==> src/rtl/approx_prod_accum.sv <==
// Purpose : sums a stream of LEN approximate 8x8 products into one dot-product result.
// Latency : out_valid rises one cycle after the last accepted beat (LEN+1 cycles from start).
// Backpr. : in_ready only in ACC; result held in DONE until out_ready; beats outside ACC dropped.
//
// Ports:
//   clk, rst_n           clock, asynchronous active-low reset
//   start, len           job request and product count (sampled only in IDLE)
//   in_valid/in_ready    input beat handshake carrying in_a, in_b, in_prod
//   out_valid/out_ready  result handshake carrying out_sum, out_ovf
//   busy                 high whenever the FSM is not in IDLE
//   err_sum              accumulated |a*b - prod|, only when APPROX_ERR_MON_EN is defined
//
// Optional feature macro: APPROX_ERR_MON_EN (adds exact multiplier and err_sum port).
module approx_prod_accum #(
    parameter int ACC_W = 24,
    parameter int LEN_W = 8
) (
    input  logic             clk,
    input  logic             rst_n,
    input  logic             start,
    input  logic [LEN_W-1:0] len,
    input  logic             in_valid,
    output logic             in_ready,
    input  logic [7:0]       in_a,
    input  logic [7:0]       in_b,
    input  logic [15:0]      in_prod,
    output logic             out_valid,
    input  logic             out_ready,
    output logic [ACC_W-1:0] out_sum,
    output logic             out_ovf,
    output logic             busy
`ifdef APPROX_ERR_MON_EN
    ,
    output logic [ACC_W-1:0] err_sum
`endif
);

    typedef enum logic [1:0] {
        IDLE = 2'd0,
        ACC  = 2'd1,
        DONE = 2'd2
    } state_t;

    state_t           state;
    state_t           state_nxt;
    logic [LEN_W-1:0] cnt;
    logic [ACC_W-1:0] acc;
    logic             ovf;
    logic             beat;
    logic [ACC_W:0]   acc_ext;

    assign beat = in_valid && in_ready;

    // One extra bit captures the carry out of the accumulator MSB.
    assign acc_ext = {1'b0, acc} + (ACC_W+1)'(in_prod);

    // ---------------- FSM ----------------
    always_ff @(posedge clk or negedge rst_n) begin
        if (!rst_n) begin
            state <= IDLE;
        end else begin
            state <= state_nxt;
        end
    end

    always_comb begin
        state_nxt = state;
        in_ready  = 1'b0;
        out_valid = 1'b0;
        busy      = 1'b1;
        case (state)
            IDLE: begin
                busy = 1'b0;
                if (start) begin
                    state_nxt = (len == '0) ? DONE : ACC;
                end
            end
            ACC: begin
                in_ready = 1'b1;
                if (in_valid && cnt == LEN_W'(1)) begin
                    state_nxt = DONE;
                end
            end
            DONE: begin
                out_valid = 1'b1;
                if (out_ready) begin
                    state_nxt = IDLE;
                end
            end
            default: begin
                state_nxt = IDLE;
            end
        endcase
    end

    // ---------------- datapath ----------------
    always_ff @(posedge clk or negedge rst_n) begin
        if (!rst_n) begin
            cnt <= '0;
            acc <= '0;
            ovf <= 1'b0;
        end else if (state == IDLE && start) begin
            cnt <= len;
            acc <= '0;
            ovf <= 1'b0;
        end else if (beat) begin
            cnt <= cnt - LEN_W'(1);
            acc <= acc_ext[ACC_W-1:0];
            // Sticky: any wrap during the job keeps the flag set.
            ovf <= ovf | acc_ext[ACC_W];
        end
    end

    // acc only changes in IDLE (on start) or ACC, so it is stable through DONE
    // and keeps the last result after the handshake.
    assign out_sum = acc;
    assign out_ovf = ovf;

`ifdef APPROX_ERR_MON_EN
    logic [15:0]      exact;
    logic [15:0]      err_diff;
    logic [ACC_W-1:0] err_acc;

    assign exact    = {8'd0, in_a} * {8'd0, in_b};
    assign err_diff = (exact >= in_prod) ? (exact - in_prod) : (in_prod - exact);

    always_ff @(posedge clk or negedge rst_n) begin
        if (!rst_n) begin
            err_acc <= '0;
        end else if (state == IDLE && start) begin
            err_acc <= '0;
        end else if (beat) begin
            err_acc <= err_acc + ACC_W'(err_diff);
        end
    end

    assign err_sum = err_acc;
`else
    // Operands only feed the error monitor; without it they are intentionally unused.
    logic unused_operands;
    assign unused_operands = ^{in_a, in_b};
`endif

endmodule

==> config.mk <==
export PLATFORM = asap7
export DESIGN_NAME = approx_prod_accum
export DESIGN_NICKNAME = d
export VERILOG_FILES = /design/src/rtl/approx_prod_accum.sv
export SDC_FILE = /design/constraint.sdc
export NUM_CORES = 1
export LEC_CHECK = 0
export ABC_AREA = 1
export BUFFER_PORTS_ARGS = -buffer_cell BUFx2_ASAP7_75t_R
export CAP_MARGIN = 10
export CORE_ASPECT_RATIO = 0.6
export CORE_MARGIN = 1
export CORE_UTILIZATION = 57
export CORNER = WC
export DETAILED_ROUTE_END_ITERATION = 10
export PLACE_DENSITY = 0.89
export SLEW_MARGIN = 20
export SYNTH_ARGS = -nofsm -noshare
export SYNTH_HDL_FRONTEND = slang
export SYNTH_SLANG_ARGS = --single-unit
==> constraint.sdc <==
# times in ps, capacitances in fF
create_clock -name clk -period 520 [get_ports clk]
set_input_delay 104 -clock clk [delete_from_list [all_inputs] [get_ports clk]]
set_output_delay 104 -clock clk [all_outputs]
set_load 2 [all_outputs]
# Word level (Yosys, flattened, before mapping)
# Cells that the tools add are included.
dict set report word_totals {
  register_bits 35
  inputBits 45
}
dict set report op_classes {
  addsub 2
  eq_ne 6
  mux 14
  n_bitwise 1
  reduce_logical 7
}
# op count
set ops {}
lappend ops {{24-bit two-way mux} 2}
lappend ops {{24-bit by 16-bit adder with 25-bit output} 1}
lappend ops {{8-bit two-way mux} 2}
lappend ops {{8-bit by 1-bit equality test with 1-bit output, second input constant} 1}
lappend ops {{8-bit zero test} 1}
lappend ops {{2-bit two-way mux} 4}
lappend ops {{8-bit by 1-bit subtractor with 8-bit output, second input constant} 1}
lappend ops {{2-bit != test, second input constant} 3}
lappend ops {{2-bit one-hot mux with 3 select lines} 1}
lappend ops {{1-bit two-way mux} 5}
lappend ops {{1-bit logical AND} 3}
lappend ops {{3-bit AND reduction} 1}
lappend ops {{2-bit by 1-bit equality test with 1-bit output, second input constant} 1}
lappend ops {{2-bit equality test, second input constant} 1}
lappend ops {{2-bit zero test} 1}
lappend ops {{2-bit nonzero test} 1}
lappend ops {{1-bit bitwise OR} 1}

# Longest topological paths before layout
# Gate-level depths: netlist of run 1.
dict set report depth {
  ltp_word 5
  ltp_mapped 12
}

# Worst setup path before layout of run 1
# Ideal clock, no wire load.
dict set report synth_path {
  path_kind {register to register}
  startpoint {register acc[1] (netlist: out_sum[1])}
  endpoint {register acc[12] (netlist: out_sum[12])}
  setup_ps 39.7
  arrival_ps 453.8
  t_required_ps 480.3
  path_slack_ps 26.5
  stages_incl_launch_ff 11
  n_path_buf 0
  cell_sequence {DFFASRHQNx1 INVx1 FAx1 INVx1 NAND3x1 AOI21x1 NAND2x1 NAND2x1 AO21x1 AND2x2 OAI22x1}
}
dict set report synth_via {
  elab_chain_len 3
}
# item line_no
set synth_lines {}
lappend synth_lines {{start, declared} 47} ;# logic [ACC_W-1:0] acc;
lappend synth_lines {{start signal, assigned} 108} ;# acc <= acc_ext[ACC_W-1:0];
lappend synth_lines {{24-bit by 16-bit adder with 25-bit output} 55} ;# assign acc_ext = {1'b0, acc} + (ACC_W+1)'(in_prod);
lappend synth_lines {{24-bit two-way mux} 106} ;# end else if (beat) begin
lappend synth_lines {{24-bit two-way mux} 102} ;# end else if (state == IDLE && start) begin
# Every way passes these cells. The select of a mux whose other input is x is not followed.
# A chain may end at the register's enable or synchronous reset.

# Worst setup path in the final report of run 1
dict set report layout_path {
  startpoint {register acc[11] (netlist: out_sum[11])}
  endpoint {register acc[19] (netlist: out_sum[19])}
}
# The elaborated chain is that of the path after synthesis.

==> results.py, run 1 <==
metrics = {
    "run_status": {
        "status": "finished clean",
    },
    "layout": {
        "fill_cells": 449,
        "fin_cells": 536,
        "final_cell_mix": "69 x BUFx2, 66 x INVx1, 41 x NAND2x1, 36 x NOR2x1",
        "fin_util_pct": 69.61,
        "nNetsFinal": 531,
        "final_common_cell": "BUFx2",
        "drive_above_1_share_pct": 29.84,
        "area_growth_pct": 16.96,
        "antennaDiodeCount": 0,
        "multi_input_area_um2": 29.04,
        "seqCellArea_um2": 13.27,
    },
    "clocking": {
        "numCtsBuffers": 5,
        "ctsResizeCount": 0,
        "clk_pin_slew_ps": 35,
        "hold_buffers": 0,
        "post-cts-setup-buffer-count": 0,
        "cts_max_path_buffers": 2,
        "cts_tree": "done",
        "clock-sinks": 35,
        "h-tree-depth": 2,
        "root_buffer": "BUFx4",
        "insertion_delay_ps": 81,
    },
    "power_and_ir_drop": {
        "power.share.switching_pct": 48.65,
        "ir_worst_vdd_mv": 1.928,
        "p_leak_uw": 0.5591,
        "power_switching_uw": 221.6,
        "clkPwrFrac_pct": 9.6,
        "power_uw": 455.6,
        "p_comb_share_pct": 66.8,
        "intPower_uw": 233.4,
        "p_per_area_nw_per_um2": 8312,
        "p_seq_share_pct": 23.6,
    },
    "detailed_routing": {
        "drt-initial-drc-count": 47,
        "vias": 3696,
        "drc": 0,
        "ant_nets": 0,
        "viasPerCell": 6.896,
        "first_pass_iters": 3,
        "wirelength_um": 963,
        "routedWlPerCell_um": 1.797,
    },
    "setup_path": {
        "crit_type": "flip-flop to flip-flop",
        "required_ps": 574,
        "crit_family": "simple AND/OR/NAND/NOR gates",
        "crit_buf_inv": 2,
        "crit_arrival_ps": 533,
        "slowest_delay_ps": 120,
        "slowest_stage": "DFFASRHQNx1",
        "crit_path_end_kind": "flip-flop",
        "crit_chain": "NOR2x1 -> NOR2x2 -> NAND2x2 -> INVx1 -> NAND2x1 -> INVx1 -> AOI21x1 -> OAI21x1 -> AND2x4 -> NOR2x2",
        "cp_max_fo": 4,
        "worstSetupStartpointType": "flip-flop",
    },
    "hold_path": {
        "hold_path.class": "input port to asynchronous set/reset pin",
    },
    "grt": {
        "grt_max_degree": 36,
        "overflow": 0,
        "grtUsageTotal_pct": 9.874,
        "grt_pass1_wl_um": 1545,
        "grt_pass1_vias": 3383,
    },
    "logic_synthesis": {
        "yosys-top-cells-area": "DFFASRHQNx1 28%, OAI21x1 8.5%, NAND2x1 7.7%",
        "synth_flop_cell": "DFFASRHQNx1",
        "yosysUniqueCellTypes": 38,
        "avgSynthCellArea_um2": 0.1211,
        "synthCells": 387,
        "synth_top_area_share_pct": 28.31,
        "yosysWarnings": 1,
        "yosysTopAreaCell": "DFFASRHQNx1",
        "async_flop_share_pct": 100.0,
        "synth.ff_latch_count": 35,
        "seq_area_frac_synth_pct": 28.31,
        "synth_area_um2": 46.86,
    },
    "place": {
        "place.port_buffers": 56,
        "place.detailed.hpwl_um": 797.7,
        "dp.cells": 526,
        "place.gp.congestion": 0.5744,
    },
    "die": {
        "dieArea_um2": 123.7,
        "num_rows": 25,
        "start_util_pct": 59.52,
        "die_x_um": 13.71,
        "core_area_um2": 78.73,
        "die_h_um": 9.023,
        "ios": 73,
    },
    "timing": {
        "timing.final.crit_share_pct": 91.95,
        "finalHoldViolCount": 0,
        "slew_viol_final": 0,
        "period_needed_ps": 478.2,
        "relSlewSlack_pct": 68.68,
        "max_freq_ghz": 2.091,
        "setup_tns_ps": 0,
        "rsz0062_at_grt": "no",
        "worst_pin_slew_ps": 100.2,
        "skew_ps": 5.593,
        "setup_viol": 0,
    },
    "run": {
        "cap_violations": 0,
    },
}
-- path summary, 6_finish.rpt --
| path | cells past startpoint | slack, ps | startpoint | end |
|---|---|---|---|---|
| setup reg to reg | 10 | 42 | out_sum[11] | out_sum[19] |
| max in group asynchronous | 2 | 406 | rst_n | out_sum[22] |
| setup / recovery | 10 | 42 | out_sum[11] | out_sum[19] |
| min in group clk | 3 | 76 | len[2] | cnt[2] |
| hold reg to reg | 1 | 96 | out_sum[10] | out_sum[10] |
| hold / removal | 1 | 21 | rst_n | out_sum[15] |
-- synthesized netlist by cell type (4+ instances only) --
cell,instances
AO21x1,17
NAND2x1,41
AO32x1,10
OAI21x1,34
BUFx2,9
XOR2x2,5
XNOR2x1,5
OAI22x1,8
AOI21x1,22
NAND2x2,7
DFFASRHQNx1,35
INVx1,66
OR3x1,4
OA21x2,10
NOR2x1,36
NOR2x2,6
XNOR2x2,7
AND2x2,18
AND3x1,11
OR2x2,5
-- sequential cells by signal, summed over array words and instances (netlist names) --
register  cells
out_sum      24
cnt           8
state         2
out_ovf       1
-- kinds of logic (layout without fill, tap and decap cells) --
| group | Yosys count | count (layout) | synth area share [%] |
|---|---|---|---|
| xor gates and xnor gates | 17 | 17 | 5.974 |
| DFF | 35 | 35 | 28.31 |
| AOI/OAI and AO/OA | 107 | 107 | 26.10 |
| buffers and inverters | 84 | 149 | 9.614 |
| adders and majority gates | 2 | 2 | 0.7156 |
| and+or+nand+nor | 141 | 141 | 29.18 |
| other | 1 | 35 | 0.09334 |
-- metal layers --
layer / GRT usage (%) / routed length [um] / part of all wire, % / vias to the layer above
M7: 0 / 0 / 0 / -
M6: 0 / 0 / 0 / 0
M5: 2.744 / 37 / 3.8 / 0
M4: 2.970 / 144 / 15 / 41
M3: 17.61 / 404 / 42 / 290
M2: 24.79 / 377 / 39 / 1961
M1: - / - / - / 1404
-- cell type report --
type / count / share of cell area (%)
Tap cell: 50 / 2.660
Clock buffer: 8 / 1.570
Sequential cell: 35 / 24.21
Timing Repair Buffer: 70 / 9.763
Inverter: 71 / 6.012
Tie cell: 35 / 2.793
Multi-Input combinational cell: 267 / 52.99
-- power groups by stage --
stage	sequential (uW)	clock, uW	combinational (uW)
floorplan	109	0	258
global placement	108	0	296
detailed placement	109	0	302
CTS	107	44.0	303
global route	109	46.0	318
finish	107	43.7	304
-- through the flow --
step	worst slack (ps)	area (um2)	hold slack (ps)
after floorplan	26.53	48.35	75.75
after global placement	16.91	53.57	92.19
after detailed placement	9.444	53.57	93.30
after CTS	45.64	54.43	74.04
after global routing	29.37	54.81	19.55
final	41.84	54.81	20.68
Note: power is estimated with default switching activity, not from simulation.
==> inputs of run 2 (changes only) <==
--- a/config.mk
+++ b/config.mk
@@ -6,14 +6,16 @@
 export NUM_CORES = 1
 export LEC_CHECK = 0
 export ABC_AREA = 1
-export BUFFER_PORTS_ARGS = -buffer_cell BUFx2_ASAP7_75t_R
+export BUFFER_PORTS_ARGS = -buffer_cell BUFx3_ASAP7_75t_R
 export CAP_MARGIN = 10
 export CORE_ASPECT_RATIO = 0.6
 export CORE_MARGIN = 1
 export CORE_UTILIZATION = 57
 export CORNER = WC
 export DETAILED_ROUTE_END_ITERATION = 10
+export MAX_ROUTING_LAYER = M5
 export PLACE_DENSITY = 0.89
+export SKIP_CTS_REPAIR_TIMING = 1
 export SLEW_MARGIN = 20
 export SYNTH_ARGS = -nofsm -noshare
 export SYNTH_HDL_FRONTEND = slang
==> results.py, run 2 (synthesis results as in run 1) <==
metrics = {
    "layout": {
        "largest_reg_flops": 24,
        "drive_above_1_share_pct": 29.55,
        "final_common_cell": "INVx1",
        "final_cell_mix": "66 x INVx1, 57 x BUFx3, 41 x NAND2x1, 36 x NOR2x1",
        "area_growth_pct": 18.08,
        "seqCellArea_um2": 13.27,
        "nNetsFinal": 529,
        "multi_input_area_um2": 29.04,
        "fin_util_pct": 70.28,
        "fill_cells": 427,
        "antennaDiodeCount": 0,
    },
    "clocking": {
        "clock-sinks": 35,
        "root_buffer": "BUFx4",
        "cts_max_path_buffers": 2,
        "cts_tree": "done",
        "h-tree-depth": 2,
        "insertion_delay_ps": 82,
        "numCtsBuffers": 5,
        "clk_pin_slew_ps": 34,
    },
    "setup_path": {
        "crit_chain": "NOR2x1 -> NOR2x2 -> NAND2x2 -> INVx1 -> NAND2x1 -> INVx1 -> AOI21x1 -> OAI21x1 -> AND2x4 -> NOR2x2",
        "crit_arrival_ps": 530,
        "slowest_stage": "DFFASRHQNx1",
        "crit_path_end_kind": "flip-flop",
        "required_ps": 575,
        "crit-reg2reg-capture": "out_sum[19]",
        "crit_type": "flip-flop to flip-flop",
        "cp_max_fo": 4,
        "r2r_cells": 10,
        "crit_family": "simple AND/OR/NAND/NOR gates",
        "worstSetupStartpointType": "flip-flop",
        "reg2reg_slack_ps": 45,
        "slowest_delay_ps": 121,
        "r2r_start": "out_sum[11]",
        "crit_buf_inv": 2,
    },
    "detailed_routing": {
        "drt-m2-wl_um": 397,
        "first_pass_iters": 4,
        "vias": 3669,
        "viasPerCell": 6.871,
        "drt-initial-drc-count": 55,
        "wirelength_um": 965,
        "routedWlPerCell_um": 1.807,
        "drc": 0,
        "ant_nets": 0,
        "dr_wl_m4_um": 119,
        "m3_length_um": 412,
    },
    "timing": {
        "worst_pin_slew_ps": 175.1,
        "skew_ps": 5.805,
        "rsz0062_at_grt": "no",
        "period_needed_ps": 475.2,
        "setup_viol": 0,
        "timing.final.crit_share_pct": 91.39,
        "slew_viol_final": 0,
        "worst_slack_ps": 44.77,
        "relSlewSlack_pct": 45.27,
        "max_freq_ghz": 2.104,
        "setup_tns_ps": 0,
        "finalHoldViolCount": 0,
        "fin_hold_ws_ps": 42.00,
    },
    "power_and_ir_drop": {
        "p_per_area_nw_per_um2": 8376,
        "ir_worst_vdd_mv": 2.250,
        "p_leak_uw": 0.5885,
    },
    "grt": {
        "grt_use_m3_pct": 18.19,
        "overflow": 0,
        "grt_pass1_vias": 3379,
        "grtUsageTotal_pct": 13.17,
        "grt_use_m2_pct": 25.88,
        "grt.busiest_layer": "M2",
        "grt_max_degree": 36,
        "grtUsagem4_pct": 2.401,
        "grt_pass1_wl_um": 1589,
    },
    "place": {
        "place.port_buffers": 56,
        "place_ws_ps": 16.07,
        "place.gp.congestion": 0.6245,
        "place.detailed.hpwl_um": 802.2,
    },
    "die": {
        "ios": 73,
        "start_util_pct": 59.52,
        "dieArea_um2": 123.7,
        "die_h_um": 9.023,
        "core_area_um2": 78.73,
        "num_rows": 25,
        "die_x_um": 13.71,
    },
    "hold_path": {
        "hold_path.class": "input port to asynchronous set/reset pin",
    },
    "run": {
        "cap_violations": 0,
    },
    "run_status": {
        "status": "finished clean",
    },
}
-- run 2: cell types whose count changed in the layout (fill, tap and decap cells not counted) --
cell    change
BUFx2      -58
BUFx6f      -1
BUFx3      +56
INVx4       +1
BUFx12      -1
BUFx8       +2
BUFx10      -1
-- run 2: worst max-delay path by stage --
stage	start	end	slack (ps)	depth (start not counted)
5_1_grt	out_sum[11]	out_sum[20]	29	9
3_3_place_gp	in_prod[0]	out_sum[22]	20	13
2_1_floorplan	out_sum[1]	out_sum[12]	27	10
3_5_place_dp	in_prod[0]	out_sum[22]	16	13
6_report	out_sum[11]	out_sum[19]	45	10
4_1_cts	out_sum[11]	out_sum[19]	45	10
-- run 2: cell type report --
cell class | instances | share of cell area (%)
multi-input cells | 267 | 52.49
flip-flops and latches | 35 | 23.98
repair buffers | 68 | 10.46
inverters | 71 | 5.955
tie cells | 35 | 2.767
well taps | 50 | 2.635
clock buffers | 7 | 1.555
clock inverters | 1 | 0.1581
-- run 2: per-stage QoR --
stage | area (um2) | std cells | total power, uW
5_1_grt | 55.33 | 534 | 482.9
4_1_cts | 55.33 | 534 | 464.6
2_1_floorplan | 48.35 | 421 | 366.6
3_3_place_gp | 54.38 | 526 | 411.1
6_report | 55.33 | 534 | 463.4
3_5_place_dp | 54.38 | 526 | 417.6
-- run 2: worst reg2reg max path, stage by stage, from the launching register on --
cell         delay (ps)
DFFASRHQNx1         121
NOR2x1               55
NOR2x2               50
NAND2x2              28
INVx1                26
NAND2x1              28
INVx1                28
AOI21x1              35
OAI21x1              28
AND2x4               35
NOR2x2               14
-- run 2: power breakdown --
group          internal (uW)  switching (uW)
Sequential              84.9            22.2
Clock                   24.4            22.0
Combinational            132             178
-- run 2: layer usage --
layer,share of wire (%),vias to the layer above
M7,0,-
M6,0,0
M5,3.7,0
M4,12,43
M3,43,258
M2,41,1965
M1,-,1403
==> inputs of run 3 (changes only) <==
==> constraint.sdc (replaced) <==
# times in ps, capacitances in fF
create_clock -name clk -period 520 [get_ports clk]
set_input_delay 26 -clock clk [delete_from_list [all_inputs] [get_ports clk]]
set_output_delay 26 -clock clk [all_outputs]
set_load 2 [all_outputs]
==> results.py, run 3 (synthesis results as in run 1) <==
metrics = {
    "setup_path": {
        "required_ps": 567,
        "cp_max_fo": 5,
        "crit_path_end_kind": "flip-flop",
        "crit_arrival_ps": 541,
        "crit-reg2reg-capture": "out_sum[12]",
        "reg2reg_slack_ps": 26,
        "worstSetupStartpointType": "flip-flop",
        "r2r_cells": 10,
        "crit_type": "flip-flop to flip-flop",
        "r2r_start": "out_sum[0]",
    },
    "timing": {
        "period_needed_ps": 494.2,
        "setup_viol": 0,
        "fin_hold_ws_ps": 4.507,
        "finalHoldViolCount": 0,
        "relSlewSlack_pct": 66.19,
        "timing.final.crit_share_pct": 95.03,
        "setup_tns_ps": 0,
        "worst_pin_slew_ps": 108.2,
        "max_freq_ghz": 2.024,
        "rsz0062_at_grt": "no",
        "slew_viol_final": 0,
        "skew_ps": 4.972,
    },
    "hold_path": {
        "hold_start": "len[5]",
        "hold_path.class": "input port to flip-flop",
        "hold_depth": 3,
        "hold-path-endpoint": "cnt[5]",
    },
    "detailed_routing": {
        "wirelength_um": 997,
        "ant_nets": 0,
        "vias": 3716,
        "viasPerCell": 6.894,
        "drt-initial-drc-count": 70,
        "drc": 0,
        "routedWlPerCell_um": 1.850,
        "first_pass_iters": 4,
    },
    "die": {
        "num_rows": 25,
        "core_area_um2": 78.73,
        "start_util_pct": 59.52,
        "dieArea_um2": 123.7,
        "die_x_um": 13.71,
        "die_h_um": 9.023,
        "ios": 73,
    },
    "clocking": {
        "h-tree-depth": 2,
        "insertion_delay_ps": 81,
        "clk_pin_slew_ps": 34,
        "cts_tree": "done",
        "cts_max_path_buffers": 2,
        "root_buffer": "BUFx4",
        "numCtsBuffers": 5,
        "clock-sinks": 35,
    },
    "layout": {
        "final_common_cell": "INVx1",
        "area_growth_pct": 18.82,
        "final_cell_mix": "66 x INVx1, 57 x BUFx3, 41 x NAND2x1, 36 x NOR2x1",
        "fill_cells": 422,
        "largest_reg_flops": 24,
        "antennaDiodeCount": 0,
        "drive_above_1_share_pct": 30.27,
        "nNetsFinal": 534,
    },
    "place": {
        "place.gp.congestion": 0.6324,
        "place.port_buffers": 56,
        "place.detailed.hpwl_um": 825.4,
    },
    "grt": {
        "overflow": 0,
        "grt_pass1_wl_um": 1587,
        "grtUsageTotal_pct": 13.19,
        "grt_max_degree": 36,
        "grt_pass1_vias": 3354,
    },
    "run_status": {
        "status": "finished clean",
    },
    "power_and_ir_drop": {
        "ir_worst_vdd_mv": 2.442,
        "p_per_area_nw_per_um2": 8283,
        "p_leak_uw": 0.5912,
    },
    "run": {
        "cap_violations": 0,
    },
}
run 3: cell count changes in the layout (fill, tap and decap cells not counted), sizes merged:
| cell | before | now |
|---|---|---|
| INV | 72 | 71 |
| BUF | 75 | 81 |
run 3: per-stage QoR:
stage / worst slack [ps] / cell area (um2) / utilization (%) / instances / total power [uW]
global route: 5.143 / 55.68 / 70.72 / 539 / 478.1
global placement: 38.48 / 54.02 / 68.61 / 521 / 407.4
detailed placement: 28.95 / 54.02 / 68.61 / 521 / 415.3
CTS: 24.50 / 54.88 / 69.70 / 529 / 459.0
floorplan: 26.53 / 48.35 / - / 421 / 366.6
finish: 25.85 / 55.68 / 70.72 / 539 / 461.2
run 3: how the worst max path moves through the flow:
stage	start	to	slack, ps	depth (start not counted)
global route	out_sum[0]	out_sum[12]	5	10
global placement	out_sum[0]	out_sum[12]	38	10
finish	out_sum[0]	out_sum[12]	26	10
floorplan	out_sum[1]	out_sum[12]	27	10
detailed placement	out_sum[0]	out_sum[12]	29	10
CTS	out_sum[0]	out_sum[12]	25	10
run 3: final cells by class:
class / count / area, um2 / area share (%)
Tap cell: 50 / 1.458 / 2.618
Tie cell: 35 / 1.531 / 2.749
Inverter: 71 / 3.295 / 5.918
Clock buffer: 8 / 0.8602 / 1.545
Sequential cell: 35 / 13.27 / 23.83
Timing Repair Buffer: 73 / 6.226 / 11.18
Multi-Input combinational cell: 267 / 29.04 / 52.16
run 3: where the power goes:
| group | internal [uW] | switching, uW |
|---|---|---|
| clock network | 22.8 | 21.1 |
| logic | 130 | 178 |
| registers | 85.0 | 23.8 |
| total | 238 | 223 |
run 3: metal layers:
layer / vias up / global-route usage, % / wire length (um)
M4: 38 / 2.528 / 151
M3: 329 / 18.72 / 432
M1: 1410 / - / -
M6: 0 / - / 0
M2: 1939 / 25.42 / 381
M7: - / - / 0
M5: 0 / 2.602 / 32
run 3: worst max-delay path, stage by stage (launching register included):
cell and delay [ps]:
DFFASRHQNx1 95, NOR2x1 39, FAx1 54, INVx1 30
NAND3x1 36, AOI21x1 37, NAND2x1 36, NAND2x1 29
AO21x1 44, AND2x2 35, OAI22x1 22
